`src/rtl/bcd_score_counter_if.sv`:
```
// Control and status bundle between the game datapath and the BCD score counter.
// The master drives the count controls; the slave returns score, flags and best score.
interface bcd_score_counter_if #(
    parameter int DIGITS = 4
);
    localparam int W = 4 * DIGITS;

    logic         CLR;
    logic         EN;
    logic         HOLD;
    logic         UP;
    logic [3:0]   STEP;
    logic         SAT;
    logic         LOAD;
    logic [W-1:0] LOAD_VAL;
    logic [W-1:0] Q;
    logic         CA;
    logic         AT_MAX;
    logic         AT_ZERO;
    logic [W-1:0] BEST;
    logic         NEW_BEST;

    modport master (
        output CLR, EN, HOLD, UP, STEP, SAT, LOAD, LOAD_VAL,
        input  Q, CA, AT_MAX, AT_ZERO, BEST, NEW_BEST
    );

    modport slave (
        input  CLR, EN, HOLD, UP, STEP, SAT, LOAD, LOAD_VAL,
        output Q, CA, AT_MAX, AT_ZERO, BEST, NEW_BEST
    );
endinterface

```
`src/rtl/bcd_score_counter.sv`:
```
// N-digit BCD up/down score counter with load, wrap/saturate and a best-score register.
// Q/CA update one edge after a request and BEST trails Q by one more edge; no backpressure (HOLD only pauses counting).
module bcd_score_counter #(
    parameter  int DIGITS = 4,
    localparam int W      = 4 * DIGITS
) (
    input  logic                CLK,
    input  logic                RESET_N,
    bcd_score_counter_if.slave  bus
);
    localparam logic [W-1:0] ALL_NINES = {DIGITS{4'h9}};

    logic [W-1:0] r_q;
    logic         r_ca;
    logic [W-1:0] r_best;
    logic         r_new_best;

    logic [3:0]   w_step;
    logic [W-1:0] w_load;
    logic [W-1:0] w_up_q;
    logic [W-1:0] w_dn_q;
    logic         w_up_cy;
    logic         w_dn_bw;
    logic [3:0]   w_dig;
    logic [3:0]   w_add;
    logic [4:0]   w_t;
    logic [4:0]   w_s;

    assign w_step = (bus.STEP > 4'd9) ? 4'd9 : bus.STEP;

    // Per-digit decimal add and subtract; the step enters at the units digit only.
    always_comb begin
        w_load  = '0;
        w_up_q  = '0;
        w_dn_q  = '0;
        w_up_cy = 1'b0;
        w_dn_bw = 1'b0;
        w_dig   = '0;
        w_add   = '0;
        w_t     = '0;
        w_s     = '0;
        for (int i = 0; i < DIGITS; i++) begin
            w_load[4*i +: 4] = (bus.LOAD_VAL[4*i +: 4] > 4'd9) ? 4'd9 : bus.LOAD_VAL[4*i +: 4];
            w_dig = r_q[4*i +: 4];
            w_add = (i == 0) ? w_step : 4'd0;

            w_t = {1'b0, w_dig} + {1'b0, w_add} + {4'd0, w_up_cy};
            if (w_t >= 5'd10) begin
                w_up_q[4*i +: 4] = 4'(w_t - 5'd10);
                w_up_cy          = 1'b1;
            end else begin
                w_up_q[4*i +: 4] = w_t[3:0];
                w_up_cy          = 1'b0;
            end

            w_s = {1'b0, w_add} + {4'd0, w_dn_bw};
            if ({1'b0, w_dig} < w_s) begin
                w_dn_q[4*i +: 4] = 4'({1'b0, w_dig} + 5'd10 - w_s);
                w_dn_bw          = 1'b1;
            end else begin
                w_dn_q[4*i +: 4] = 4'({1'b0, w_dig} - w_s);
                w_dn_bw          = 1'b0;
            end
        end
    end

    always_ff @(posedge CLK or negedge RESET_N) begin
        if (!RESET_N) begin
            r_q  <= '0;
            r_ca <= 1'b0;
        end else if (bus.CLR) begin
            r_q  <= '0;
            r_ca <= 1'b0;
        end else if (bus.LOAD) begin
            r_q  <= w_load;
            r_ca <= 1'b0;
        end else if (bus.EN && !bus.HOLD) begin
            if (bus.UP) begin
                r_q  <= (w_up_cy && bus.SAT) ? ALL_NINES : w_up_q;
                r_ca <= w_up_cy;
            end else begin
                r_q  <= (w_dn_bw && bus.SAT) ? '0 : w_dn_q;
                r_ca <= w_dn_bw;
            end
        end else begin
            r_ca <= 1'b0;
        end
    end

    // Valid BCD orders the same as plain binary, so a vector compare is an MSD-first digit compare.
    always_ff @(posedge CLK or negedge RESET_N) begin
        if (!RESET_N) begin
            r_best     <= '0;
            r_new_best <= 1'b0;
        end else if (r_q > r_best) begin
            r_best     <= r_q;
            r_new_best <= 1'b1;
        end else begin
            r_new_best <= 1'b0;
        end
    end

    assign bus.Q        = r_q;
    assign bus.CA       = r_ca;
    assign bus.BEST     = r_best;
    assign bus.NEW_BEST = r_new_best;
    assign bus.AT_MAX   = (r_q == ALL_NINES);
    assign bus.AT_ZERO  = (r_q == '0);
endmodule

```
`src/flat_wrapper.sv`:
```
// flat-port wrapper written by rule: the top's interface ports become plain ports
module bcd_score_counter_flat 
#(
    parameter  int DIGITS = 4,
    localparam int W      = 4 * DIGITS
)
  (CLK, RESET_N, bus_CLR, bus_EN, bus_HOLD, bus_UP, bus_STEP, bus_SAT, bus_LOAD, bus_LOAD_VAL, bus_Q, bus_CA, bus_AT_MAX, bus_AT_ZERO, bus_BEST, bus_NEW_BEST);
  bcd_score_counter_if #(.DIGITS(DIGITS)) bus_i ();
  input  logic CLK;
  input  logic RESET_N;
  input wire logic [$bits(bus_i.CLR)-1:0] bus_CLR;
  input wire logic [$bits(bus_i.EN)-1:0] bus_EN;
  input wire logic [$bits(bus_i.HOLD)-1:0] bus_HOLD;
  input wire logic [$bits(bus_i.UP)-1:0] bus_UP;
  input wire logic [$bits(bus_i.STEP)-1:0] bus_STEP;
  input wire logic [$bits(bus_i.SAT)-1:0] bus_SAT;
  input wire logic [$bits(bus_i.LOAD)-1:0] bus_LOAD;
  input wire logic [$bits(bus_i.LOAD_VAL)-1:0] bus_LOAD_VAL;
  output wire logic [$bits(bus_i.Q)-1:0] bus_Q;
  output wire logic [$bits(bus_i.CA)-1:0] bus_CA;
  output wire logic [$bits(bus_i.AT_MAX)-1:0] bus_AT_MAX;
  output wire logic [$bits(bus_i.AT_ZERO)-1:0] bus_AT_ZERO;
  output wire logic [$bits(bus_i.BEST)-1:0] bus_BEST;
  output wire logic [$bits(bus_i.NEW_BEST)-1:0] bus_NEW_BEST;
  assign bus_i.CLR = bus_CLR;
  assign bus_i.EN = bus_EN;
  assign bus_i.HOLD = bus_HOLD;
  assign bus_i.UP = bus_UP;
  assign bus_i.STEP = bus_STEP;
  assign bus_i.SAT = bus_SAT;
  assign bus_i.LOAD = bus_LOAD;
  assign bus_i.LOAD_VAL = bus_LOAD_VAL;
  assign bus_Q = bus_i.Q;
  assign bus_CA = bus_i.CA;
  assign bus_AT_MAX = bus_i.AT_MAX;
  assign bus_AT_ZERO = bus_i.AT_ZERO;
  assign bus_BEST = bus_i.BEST;
  assign bus_NEW_BEST = bus_i.NEW_BEST;
  bcd_score_counter #(.DIGITS(DIGITS)) u_core (.CLK(CLK), .RESET_N(RESET_N), .bus(bus_i));
endmodule
```
`config.mk`:
```
export PLATFORM = asap7
export DESIGN_NAME = bcd_score_counter_flat
export DESIGN_NICKNAME = d
export VERILOG_FILES = /design/src/rtl/bcd_score_counter_if.sv /design/src/rtl/bcd_score_counter.sv /design/src/flat_wrapper.sv
export SDC_FILE = /design/constraint.sdc
export NUM_CORES = 1
export LEC_CHECK = 0
export BUFFER_PORTS_ARGS = -buffer_cell BUFx4_ASAP7_75t_R
export CORE_MARGIN = 1.2
export CORE_UTILIZATION = 58
export CORNER = TC
export DETAILED_ROUTE_END_ITERATION = 7
export GPL_TIMING_DRIVEN = 1
export PLACE_DENSITY = 0.83
export SETUP_SLACK_MARGIN = 10.0
export SKIP_LAST_GASP = 1
export SLEW_MARGIN = 10
export SYNTH_ARGS = -nofsm -noshare
export SYNTH_HDL_FRONTEND = slang
export SYNTH_SLANG_ARGS = --single-unit
```
`constraint.sdc`:
```
# times in ps, capacitances in fF
create_clock -name CLK -period 640 [get_ports CLK]
set_input_delay 32 -clock CLK [delete_from_list [all_inputs] [get_ports CLK]]
set_output_delay 32 -clock CLK [all_outputs]
set_load 1 [all_outputs]
```
==> impl_summary.log, run 1 <==
[metrics] run status: complete, no violations
[metrics] footprint of the multi-input gates: around 32 sq um
[metrics] most frequent cells in the layout: BUFx4 (63), INVx1 (52), AO21x1 (49), OA21x2 (39)
[metrics] Final Cell Area: approximately 58 sq um
[metrics] M2 routed wirelength after detailed routing: a little under 400 um
[metrics] most used flip-flop cell after synthesis: DFFASRHQNx1
[metrics] worst-case clock buffer depth: 2
[metrics] capturing point of the worst reg2reg path: u_core.bus.Q[15]$_DFFE_PN0P_
[metrics] power density normalized to cell area: approximately 6300 mW/mm^2
[metrics] clock latency reported for the late side of the worst-skew pair: 55 ps
[metrics] Net count, final: 522
[metrics] # fillers: around 470
[metrics] reg-to-reg setup timing slack: about 67 ps
[metrics] wire length of the first global-routing pass: ~1.9 mm
[metrics] final core occ: ~70%
[metrics] destination of the critical timing path: u_core.bus.Q[15]$_DFFE_PN0P_
[metrics] Fin Setup TNS: 0 ps
[metrics] relative slew slack: a little over half
[metrics] fraction of final layout cells sized beyond drive strength 1: 37.8%
[metrics] hpwl dp: around 950 um
[metrics] M3 WL: 589 um
[metrics] CTS tree: built
[metrics] post-placement worst setup slack: 67.2 ps
[metrics] switching share of power: roughly 38%
[metrics] Post-Syn Area per Cell: around 0.12 sq um
[metrics] setup slack after layout: ~67 ps
[metrics] detailed-route wire length per cell: approximately 2.2 um
[metrics] TritonCTS buffer count: 5
[metrics] drt drc: 0
[metrics] Buffers on Ports: 63
[metrics] root buffer selected by CTS: BUFx2
[metrics] worst hold-check slack: approximately 2.6 ps
[metrics] total gr overflow: 0
[metrics] number of cells produced by synthesis: 409
[metrics] summed instance area of the synthesized netlist: 49.8 sq um
[metrics] number of violations of the max-capacitance limit: 0
[metrics] area growth from synthesis to layout: 17.4%
[metrics] core footprint: between 80 and 90 sq um
[metrics] biggest area consumer among synthesized cells: DFFASRHQNx1
[metrics] critical path class: register to register
[metrics] Yosys warning total: 1
[metrics] initial core utilization: approximately three fifths
[metrics] most common cell after layout, fill and taps aside: BUFx4
[metrics] register share of total power: between 20 and 30%
[metrics] via/cell ratio: 7.77
[metrics] number of levels in the clock H-tree: 2
[metrics] Final Cycle Share: roughly nine tenths
[metrics] routability cong.: ~0.56
[metrics] leakage dissipation: between 40 and 50 nW
[metrics] start point of the critical path: u_core.bus.Q[0]$_DFFE_PN0P_
[metrics] startpoint of the worst register-to-register path: u_core.bus.Q[0]$_DFFE_PN0P_
[metrics] RSZ-0062 raised after global routing: no
[metrics] data required time at the worst endpoint: 693 ps
[metrics] area used by sequential logic in the layout: ~13 sq um
[metrics] Max VDD drop: 0.00179 V
[metrics] clock network fraction of total power: a little under an eighth
[metrics] area share of the largest cell type after synthesis: 25.9%
[metrics] class of the most critical hold timing path: primary input to asynchronous set/reset pin
[metrics] type of element launching the critical path: register
[metrics] row count: 33
[metrics] clock-pin slew reported for the worst setup and hold paths after clock tree synthesis: about 34 ps
[metrics] clock period minus final worst setup slack: about 570 ps
[metrics] largest fanout on the critical path: 7
[metrics] maximum clock skew at final layout: about 5.5 ps
[metrics] Slew Limit Fails: 0
[metrics] # setup viols final: 0
[metrics] Die Y: around 12 um
[metrics] count of nets left with antenna violations after detail routing: 0
[metrics] die area: between 100 and 150 sq um
[metrics] DIE WIDTH: between 10 and 15 um
[metrics] Seq cells post-synth: 34
[metrics] maximum number of pins on one net before global-route repair: 35
[metrics] Highest Clock Rate: roughly 1700 MHz
[metrics] first-iteration detailed-routing DRC count: 180
[metrics] FFs w/ async S/R, synth: 100%
[metrics] wire length after detailed routing: 1.21 mm
[metrics] NetSw: roughly 0.14 mW
[metrics] I/O pin count: 64
[metrics] placed inst area: 57.5 sq um
[metrics] transition time at the pin with the least slew margin: roughly 140 ps
[metrics] cell types occupying the most area after synthesis: DFFASRHQNx1 (26%), AO21x1 (8.6%), OA21x2 (8.0%)
[metrics] nature of the critical path endpoint: register
[metrics] cell internal power dissipation: approximately 0.23 mW
[metrics] post-synthesis sequential area ratio: 25.9%
[metrics] critical path data arrival time: 625 ps
[metrics] TritonRoute pass-1 iters: 4
[metrics] via count: ~4300
[metrics] routed length on M4: around 190 um
[metrics] Distinct cells, synth: 43
[metrics] via count of the first global-routing pass: a little under 4000
[metrics] part of the power in combinational logic: roughly three fifths
[metrics] global-route usage over all layers: 10.9%
[metrics] buffers inserted during post-CTS setup optimization: 0
[metrics] path depth of the worst reg2reg path: 14
[metrics] number of failing hold endpoints at the final stage: 0
[metrics] number of antenna diodes: 0
[metrics] clock sinks: 34
cells in the mapped netlist, types with 2 or more instances:
cell type and count:
OR3x1 15, AND5x1 2, OA21x2 39, NAND2x1 17
AO21x1 49, XOR2x2 5, AOI211x1 2, FAx1 6
BUFx6f 2, BUFx2 18, AO22x1 10, OR4x1 9
INVx2 9, BUFx3 6, NOR2x1 12, MAJx2 5
AO32x1 10, AOI21x1 6, XNOR2x2 11, AND4x1 12
AO211x2 3, AO221x1 15, AND2x2 18, OAI21x1 5
DFFASRHQNx1 34, AND3x1 8, INVx1 52, OA211x2 14
layer usage:
metal | GRT usage, % | share of wire, %
M2 | 24.9 | 33
M7 | 0 | 0
M6 | 0 | 0
M4 | 3.80 | 15
M3 | 21.6 | 49
M5 | 2.85 | 3.3
power by group through the flow:
stage          Sequential [mW]  Combinational, mW  Clock [mW]
6_report                 0.102              0.221      0.0435
3_3_place_gp             0.103              0.218           0
4_1_cts                  0.101              0.221      0.0432
5_1_grt                  0.103              0.231      0.0451
2_1_floorplan           0.0943              0.177           0
3_5_place_dp             0.103              0.220           0
metrics by stage:
stage	power [mW]	std cells
3_3_place_gp	0.320	546
2_1_floorplan	0.271	442
5_1_grt	0.380	555
4_1_cts	0.366	555
3_5_place_dp	0.324	546
6_report	0.366	555
critical path, stage by stage (launching register included):
cell         delay, ps
DFFASRHQNx1         80
INVx1               31
OR2x2               35
FAx1                30
FAx1                28
INVx1               20
FAx1                46
INVx2               29
AND4x1              46
AND4x1              50
AND3x1              46
AND4x1              38
XNOR2x2             36
AO221x1             28
AO22x2              26
layout make-up:
type                       instances  share of cell area, %
tap                               66                   3.29
multi-input combinational        287                   54.6
timing repair buffer              65                   11.3
inverter                          61                   4.79
sequential                        34                   22.1
tie                               34                   2.54
clock buffer                       8                   1.40
what timing repair did:
item,CTS,global route
gates resized for setup,0,0
endpoints found under the hold margin,34,0
hold buffers,1,0
logic make-up after synthesis:
group | count (synthesis) | share of synthesized area (%)
compound gates | 157 | 35.2
xor+xnor | 17 | 5.51
fa+ha+maj | 11 | 3.78
buf+inv | 87 | 9.90
flops | 34 | 25.9
other cells | 1 | 0.0878
simple gates | 102 | 19.6
state kept, by name, indices dropped and copies added (netlist names):
register and cells:
u_core.bus.CA 1, u_core.bus.BEST 16, u_core.bus.NEW_BEST 1, u_core.bus.Q 16
worst min-delay path by stage:
| stage | start | endpoint | slack, ps | cells after the start |
|---|---|---|---|---|
| final | RESET_N | u_core.bus.BEST[3]$_DFFE_PN0N_ | 3 | 2 |
| after global routing | RESET_N | u_core.bus.BEST[2]$_DFFE_PN0N_ | 0.8 | 2 |
| after floorplan | RESET_N | u_core.bus.BEST[0]$_DFFE_PN0N_ | 11 | 0 |
| after detailed placement | RESET_N | u_core.bus.BEST[2]$_DFFE_PN0N_ | 52 | 1 |
| after CTS | RESET_N | u_core.bus.BEST[2]$_DFFE_PN0N_ | 3 | 2 |
| after global placement | RESET_N | u_core.bus.BEST[2]$_DFFE_PN0N_ | 52 | 1 |
Note: power is estimated with default switching activity, not from simulation.
==> inputs of run 2 (changes only) <==
CORE_MARGIN = default   (was 1.2)
CORE_UTILIZATION = 59   (was 58)
CTS_BUF_LIST = BUFx4_ASAP7_75t_R BUFx8_ASAP7_75t_R   (was default)
PLACE_DENSITY = 0.84   (was 0.83)
==> impl_summary.log, run 2 (synthesis results as in run 1) <==
[metrics] global-route usage over all layers: 11.7% (+0.85 points)
[metrics] clock period minus final worst setup slack: 579 ps (+6.26 ps)
[metrics] Buffers on Ports: 63 (unchanged)
[metrics] detailed-route wire length per cell: 2.18 um (-0.48%)
[metrics] Max VDD drop: 0.00178 V (-0.57%)
[metrics] total power: 0.369 mW (+0.59%)
[metrics] first-iteration detailed-routing DRC count: 138 (-23%)
[metrics] transition time at the pin with the least slew margin: 144 ps (-0.728 ps)
[metrics] worst hold-check slack: 3.60 ps (+1.01 ps)
[metrics] number of levels in the clock H-tree: 2 (unchanged)
[metrics] leakage dissipation: 43.0 nW (-0.21%)
[metrics] number of failing hold endpoints at the final stage: 0 (unchanged)
[metrics] clock sinks: 34 (unchanged)
[metrics] class of the most critical hold timing path: primary input to asynchronous set/reset pin
[metrics] capturing point of the worst reg2reg path: u_core.bus.Q[15]$_DFFE_PN0P_
[metrics] run status: complete, no violations
[metrics] Fin Setup TNS: 0 ps (unchanged)
[metrics] cell internal power dissipation: 0.229 mW (+0.58%)
[metrics] most common cell after layout, fill and taps aside: BUFx4
[metrics] critical path data arrival time: 630 ps (+4 ps)
[metrics] number of violations of the max-capacitance limit: 0 (unchanged)
[metrics] number of antenna diodes: 0 (unchanged)
[metrics] via/cell ratio: 7.95 (+2.4%)
[metrics] relative slew slack: 55.1% (+0.23 points)
[metrics] RSZ-0062 raised after global routing: no
[metrics] TritonCTS buffer count: 5 (unchanged)
[metrics] largest fanout on the critical path: 7 (unchanged)
[metrics] routability cong.: 0.588 (+4.5%)
[metrics] initial core utilization: 61.2% (+0.36 points)
[metrics] CTS tree: built
[metrics] final core occ: 71.8% (+0.35 points)
[metrics] startpoint of the worst register-to-register path: u_core.bus.Q[0]$_DFFE_PN0P_
[metrics] Highest Clock Rate: 1730 MHz (-1.1%)
[metrics] TritonRoute pass-1 iters: 4 (unchanged)
[metrics] DIE WIDTH: 11.2 um (-4.1%)
[metrics] clock latency reported for the late side of the worst-skew pair: 56 ps (about the same)
[metrics] die area: 125 sq um (-8.0%)
[metrics] row count: 33 (unchanged)
[metrics] root buffer selected by CTS: BUFx4
[metrics] reg-to-reg setup timing slack: 61 ps (-6 ps)
[metrics] clock network fraction of total power: 12.2% (+0.3 points)
[metrics] type of element launching the critical path: register
[metrics] wire length of the first global-routing pass: 1.90 mm (-2.1%)
[metrics] via count of the first global-routing pass: 4011 (+1.9%)
[metrics] Final Cycle Share: 90.5% (+0.98 points)
[metrics] total gr overflow: 0 (unchanged)
[metrics] Die Y: 11.2 um (-4.1%)
[metrics] start point of the critical path: u_core.bus.Q[0]$_DFFE_PN0P_
[metrics] most frequent cells in the layout: BUFx4 (69), INVx1 (52), AO21x1 (49), OA21x2 (39)
[metrics] critical path class: register to register
[metrics] I/O pin count: 64 (unchanged)
[metrics] power density normalized to cell area: 6310 mW/mm^2 (+0.69%)
[metrics] switching share of power: 37.9% (about the same)
[metrics] Slew Limit Fails: 0 (unchanged)
[metrics] drt drc: 0 (unchanged)
[metrics] # setup viols final: 0 (unchanged)
[metrics] Net count, final: 521 (-0.19%)
[metrics] buffers inserted during post-CTS setup optimization: 0 (unchanged)
[metrics] number of resized instances in the post-cts repair step: 0 (unchanged)
[metrics] path depth of the worst reg2reg path: 14 (unchanged)
[metrics] hpwl dp: 920 um (-2.9%)
[metrics] fraction of final layout cells sized beyond drive strength 1: 37.7% (-0.13 points)
[metrics] destination of the critical timing path: u_core.bus.Q[15]$_DFFE_PN0P_
[metrics] worst-case clock buffer depth: 2 (unchanged)
[metrics] register share of total power: 28.0% (+0.3 points)
[metrics] count of nets left with antenna violations after detail routing: 0 (unchanged)
[metrics] part of the power in combinational logic: 59.8% (-0.6 points)
[metrics] data required time at the worst endpoint: 691 ps (-2 ps)
[metrics] area growth from synthesis to layout: 17.2% (about the same)
[metrics] wire length after detailed routing: 1.21 mm (-0.66%)
[metrics] core footprint: 81.3 sq um (-0.59%)
[metrics] maximum number of pins on one net before global-route repair: 35 (unchanged)
[metrics] NetSw: 0.140 mW (+0.60%)
[metrics] # hold bufs at CTS: 1 (unchanged)
[metrics] maximum clock skew at final layout: 2.94 ps (-2.59 ps)
[metrics] via count: 4407 (+2.2%)
[metrics] clock-pin slew reported for the worst setup and hold paths after clock tree synthesis: 22 ps (-12 ps)
[metrics] nature of the critical path endpoint: register
## run 2: cell types whose count changed in the layout (fill, tap and decap cells not counted)
cell,delta
BUFx4,+6
BUFx3,-1
BUFx2,-6
INVx2,+1
BUFx10,-1
## run 2: cell type report
| cell class | instances | area [sq um] |
|---|---|---|
| inverters | 61 | 2.80 |
| fillers | 465 | 22.9 |
| repair buffers | 64 | 6.50 |
| well taps | 66 | 1.92 |
| flip-flops and latches | 34 | 12.9 |
| clock buffers | 7 | 0.787 |
| clock inverters | 1 | 0.0583 |
| tie cells | 34 | 1.49 |
| multi-input cells | 287 | 31.9 |
## run 2: worst min path at each step
stage	depth (start not counted)	endpoint	slack [ps]
final	2	u_core.bus.Q[2]$_DFFE_PN0P_	4
after global routing	2	u_core.bus.Q[2]$_DFFE_PN0P_	5
after CTS	2	u_core.bus.Q[2]$_DFFE_PN0P_	5
after detailed placement	1	u_core.bus.Q[2]$_DFFE_PN0P_	52
after global placement	1	u_core.bus.Q[2]$_DFFE_PN0P_	51
after floorplan	0	u_core.bus.BEST[0]$_DFFE_PN0N_	11
## run 2: critical path, cell delays in order (launching register included)
cell and delay (ps):
DFFASRHQNx1 80, INVx1 34, OR2x2 36, FAx1 29, FAx1 27, INVx1 21
FAx1 46, INVx2 29, AND4x1 45, AND4x1 50, AND3x1 46, AND4x1 37
XNOR2x2 36, AO221x1 28, AO22x2 27
## run 2: power groups by stage
stage	clock network [mW]	registers, mW	logic (mW)
floorplan	0	0.0943	0.177
global placement	0	0.104	0.216
detailed placement	0	0.105	0.219
CTS	0.0444	0.103	0.220
global route	0.0465	0.104	0.229
finish	0.0448	0.103	0.221
## run 2: stage by stage
stage	area (sq um)	setup WS, ps	cells
final	58.4	61.1	554
after global routing	58.4	46.8	554
after CTS	58.4	66.4	554
after detailed placement	57.5	67.8	545
after global placement	57.5	77.3	545
after floorplan	51.2	88.7	442
## run 2: layer usage
layer	track usage, %	wire length [um]	vias up
M4	2.47	173	49
M1	-	-	1574
M3	25.0	611	391
M7	0	0	-
M2	26.5	386	2393
M6	0	0	0
M5	2.80	35	0
==> inputs of run 3 (changes only) <==
ABC_AREA = 1   (was default)
CORE_UTILIZATION = 60   (was 59)
PLACE_DENSITY = 0.85   (was 0.84)
==> impl_summary.log, run 3 <==
[metrics] power density normalized to cell area: 5840 mW/mm^2 (-7.5%)
[metrics] FFs w/ async S/R, synth: 100% (unchanged)
[metrics] maximum number of pins on one net before global-route repair: 35 (unchanged)
[metrics] Distinct cells, synth: 44 (+2.3%)
[metrics] most common cell after layout, fill and taps aside: BUFx4
[metrics] total gr overflow: 0 (unchanged)
[metrics] path depth of the worst reg2reg path: 18 (+4)
[metrics] summed instance area of the synthesized netlist: 54.0 sq um (+8.4%)
[metrics] list of cells traversed by the critical path: INVx1 > AND2x2 > MAJx2 > AO21x1 > FAx1 > INVx1 > AOI21x1 > OAI21x1 > AOI21x1 > OAI21x1 > OAI21x1 > NAND2x2 > OAI21x1 > NOR2x1 > AO21x1 > BUFx3 > NOR2x2 > OAI22x1
[metrics] Buffers on Ports: 63 (unchanged)
[metrics] # fillers: 490 (+5.4%)
[metrics] clock-pin slew reported for the worst setup and hold paths after clock tree synthesis: 24 ps (+2 ps)
[metrics] wire length after detailed routing: 1.16 mm (-4.1%)
[metrics] RSZ-0062 raised after global routing: no
[metrics] Fin Setup TNS: 0 ps (unchanged)
[metrics] # hold bufs at CTS: 1 (unchanged)
[metrics] initial core utilization: 62.2% (+0.97 points)
[metrics] number of resized instances in the post-cts repair step: 0 (unchanged)
[metrics] top-count cell post-synth: INVx1
[metrics] Critical Path Slowest Stage Cell: FAx1
[metrics] largest fanout on the critical path: 8 (+1)
[metrics] via count: 4184 (-5.1%)
[metrics] Net count, final: 555 (+6.5%)
[metrics] transition time at the pin with the least slew margin: 138 ps (-5.45 ps)
[metrics] most used standard cells in the synthesized netlist: INVx1 (56), NOR2x1 (55), AO21x1 (44)
[metrics] number of violations of the max-capacitance limit: 0 (unchanged)
[metrics] Post-Syn Area per Cell: 0.123 sq um (+1.4%)
[metrics] stage delay of the slowest cell on the critical path: 70 ps (-9 ps)
[metrics] die area: 132 sq um (+5.4%)
[metrics] critical path's most frequent cell: OAI21x1
[metrics] Final Cycle Share: 90.3% (-0.18 points)
[metrics] worst-case clock buffer depth: 2 (unchanged)
[metrics] area share of the largest cell type after synthesis: 23.9% (-2.0 points)
[metrics] most frequent cells in the layout: BUFx4 (68), INVx1 (56), NOR2x1 (55), AO21x1 (44), NAND2x1 (35)
[metrics] # setup viols final: 0 (unchanged)
[metrics] post-synthesis sequential area ratio: 23.9% (-2.0 points)
[metrics] worst hold-check slack: 2.00 ps (-1.60 ps)
[metrics] CTS tree: built
[metrics] placed inst area: 60.0 sq um (+4.5%)
[metrics] hpwl dp: 910 um (-1.2%)
[metrics] number of failing hold endpoints at the final stage: 0 (unchanged)
[metrics] Max VDD drop: 0.00184 V (+3.3%)
[metrics] most used flip-flop cell after synthesis: DFFASRHQNx1
[metrics] run status: complete, no violations
[metrics] wire length of the first global-routing pass: 1.90 mm (about the same)
[metrics] Buf+Inv Stages, Crit Path: 3 (unchanged)
[metrics] core footprint: 86.8 sq um (+6.7%)
[metrics] row count: 34 (+3.0%)
[metrics] DIE WIDTH: 11.5 um (+2.7%)
[metrics] class of the most critical hold timing path: primary input to asynchronous set/reset pin
[metrics] cell family contributing the most delay on the critical path: compound AO/OA/AOI/OAI gates
[metrics] relative slew slack: 56.8% (+1.7 points)
[metrics] number of antenna diodes: 0 (unchanged)
[metrics] Seq cells post-synth: 34 (unchanged)
[metrics] cell types occupying the most area after synthesis: DFFASRHQNx1 (24%), NOR2x1 (8.9%), AO21x1 (7.1%)
[metrics] nature of the critical path endpoint: register
[metrics] root buffer selected by CTS: BUFx4
[metrics] I/O pin count: 64 (unchanged)
[metrics] number of cells produced by synthesis: 437 (+6.8%)
[metrics] Final Cell Area: 60.9 sq um (+4.3%)
[metrics] Highest Clock Rate: 1730 MHz (+0.20%)
[metrics] clock latency reported for the late side of the worst-skew pair: 57 ps (about the same)
[metrics] leakage dissipation: 47.2 nW (+9.7%)
[metrics] biggest area consumer among synthesized cells: DFFASRHQNx1
[metrics] logic depth of the worst setup path including buffers: 18 (+4)
[metrics] critical path data arrival time: 616 ps (-14 ps)
[metrics] count of nets left with antenna violations after detail routing: 0 (unchanged)
[metrics] detailed-route wire length per cell: 1.96 um (-10%)
[metrics] TritonRoute pass-1 iters: 4 (unchanged)
[metrics] routability cong.: 0.575 (-2.1%)
[metrics] clock period minus final worst setup slack: 578 ps (-1.17 ps)
[metrics] area growth from synthesis to layout: 12.8%
[metrics] drt drc: 0 (unchanged)
[metrics] first-iteration detailed-routing DRC count: 70 (-49%)
[metrics] data required time at the worst endpoint: 678 ps (-13 ps)
[metrics] number of levels in the clock H-tree: 2 (unchanged)
[metrics] via/cell ratio: 7.09 (-11%)
[metrics] type of element launching the critical path: register
[metrics] global-route usage over all layers: 10.9% (-0.85 points)
[metrics] buffers inserted during post-CTS setup optimization: 0 (unchanged)
[metrics] Slew Limit Fails: 0 (unchanged)
[metrics] TritonCTS buffer count: 5 (unchanged)
[metrics] Die Y: 11.5 um (+2.7%)
[metrics] maximum clock skew at final layout: 3.80 ps (+0.861 ps)
[metrics] critical path class: register to register
[metrics] clock sinks: 34 (unchanged)
[metrics] Yosys warning total: 1 (unchanged)
[metrics] fraction of final layout cells sized beyond drive strength 1: 27.8% (-9.9 points)
[metrics] via count of the first global-routing pass: 3942 (-1.7%)
run 3: final timing paths:
| path | slack (ps) | startpoint | endpoint |
|---|---|---|---|
| max | 62 | u_core.bus.Q[0]$_DFFE_PN0P_ | u_core.bus.Q[7]$_DFFE_PN0P_ |
| min | 2 | RESET_N | u_core.bus.NEW_BEST$_DFF_PN0_ |
| max reg2reg | 62 | u_core.bus.Q[0]$_DFFE_PN0P_ | u_core.bus.Q[7]$_DFFE_PN0P_ |
| min reg2reg | 59 | u_core.bus.BEST[15]$_DFFE_PN0N_ | u_core.bus.BEST[15]$_DFFE_PN0N_ |
| max in group asynchronous | 611 | RESET_N | u_core.bus.Q[8]$_DFFE_PN0P_ |
| min in group CLK | 3 | bus_EN | u_core.bus.CA$_DFF_PN0_ |
run 3: worst register-to-register path, stage delays in order, from the launching register on:
cell and delay (ps):
DFFASRHQNx1 62, INVx1 27, AND2x2 36, MAJx2 27
AO21x1 25, FAx1 70, INVx1 34, AOI21x1 27
OAI21x1 23, AOI21x1 29, OAI21x1 23, OAI21x1 25
NAND2x2 24, OAI21x1 24, NOR2x1 14, AO21x1 19
BUFx3 38, NOR2x2 18, OAI22x1 14
run 3: kinds of logic (layout without fill, tap and decap cells):
family                   after synthesis  in the layout  share of synthesized area [%]
AND/OR/NAND/NOR                      155            155                           27.4
AO/OA/AOI/OAI                        126            126                           25.3
buffers and inverters                 93            145                           14.6
flip-flops                            34             34                           23.9
XOR/XNOR                              19             19                           5.65
adder cells (fa/ha/maj)                9              9                           3.00
other                                  1             34                         0.0811
run 3: cell type report:
| class | count | area (sq um) | share of cell area [%] |
|---|---|---|---|
| repair buffers | 71 | 7.12 | 11.7 |
| clock inverters | 3 | 0.248 | 0.407 |
| clock buffers | 5 | 0.510 | 0.838 |
| well taps | 68 | 1.98 | 3.26 |
| flip-flops and latches | 34 | 12.9 | 21.2 |
| multi-input cells | 309 | 33.1 | 54.4 |
| inverters | 66 | 3.51 | 5.77 |
| tie cells | 34 | 1.49 | 2.44 |
run 3: where the power goes:
part	total, mW	internal, mW	switching [mW]
logic	0.224	0.113	0.111
clock network	0.0414	0.0164	0.0249
registers	0.0898	0.0709	0.0189
total	0.355	0.200	0.155
run 3: stage by stage:
step / worst slack (ps) / total power [mW] / instances / utilization [%]
floorplan: 101 / 0.273 / 470 / -
global placement: 55.8 / 0.311 / 581 / 69.2
detailed placement: 40.9 / 0.314 / 581 / 69.2
CTS: 65.7 / 0.355 / 590 / 70.2
global route: 41.8 / 0.369 / 590 / 70.2
finish: 62.3 / 0.355 / 590 / 70.2
run 3: routing by layer:
layer / GRT usage [%] / routed length, um / up-vias
M1: - / - / 1556
M2: 25.4 / 391 / 2267
M3: 22.5 / 589 / 321
M4: 2.71 / 144 / 40
M5: 2.27 / 30 / 0
M6: 0 / 0 / 0
M7: 0 / 0 / -
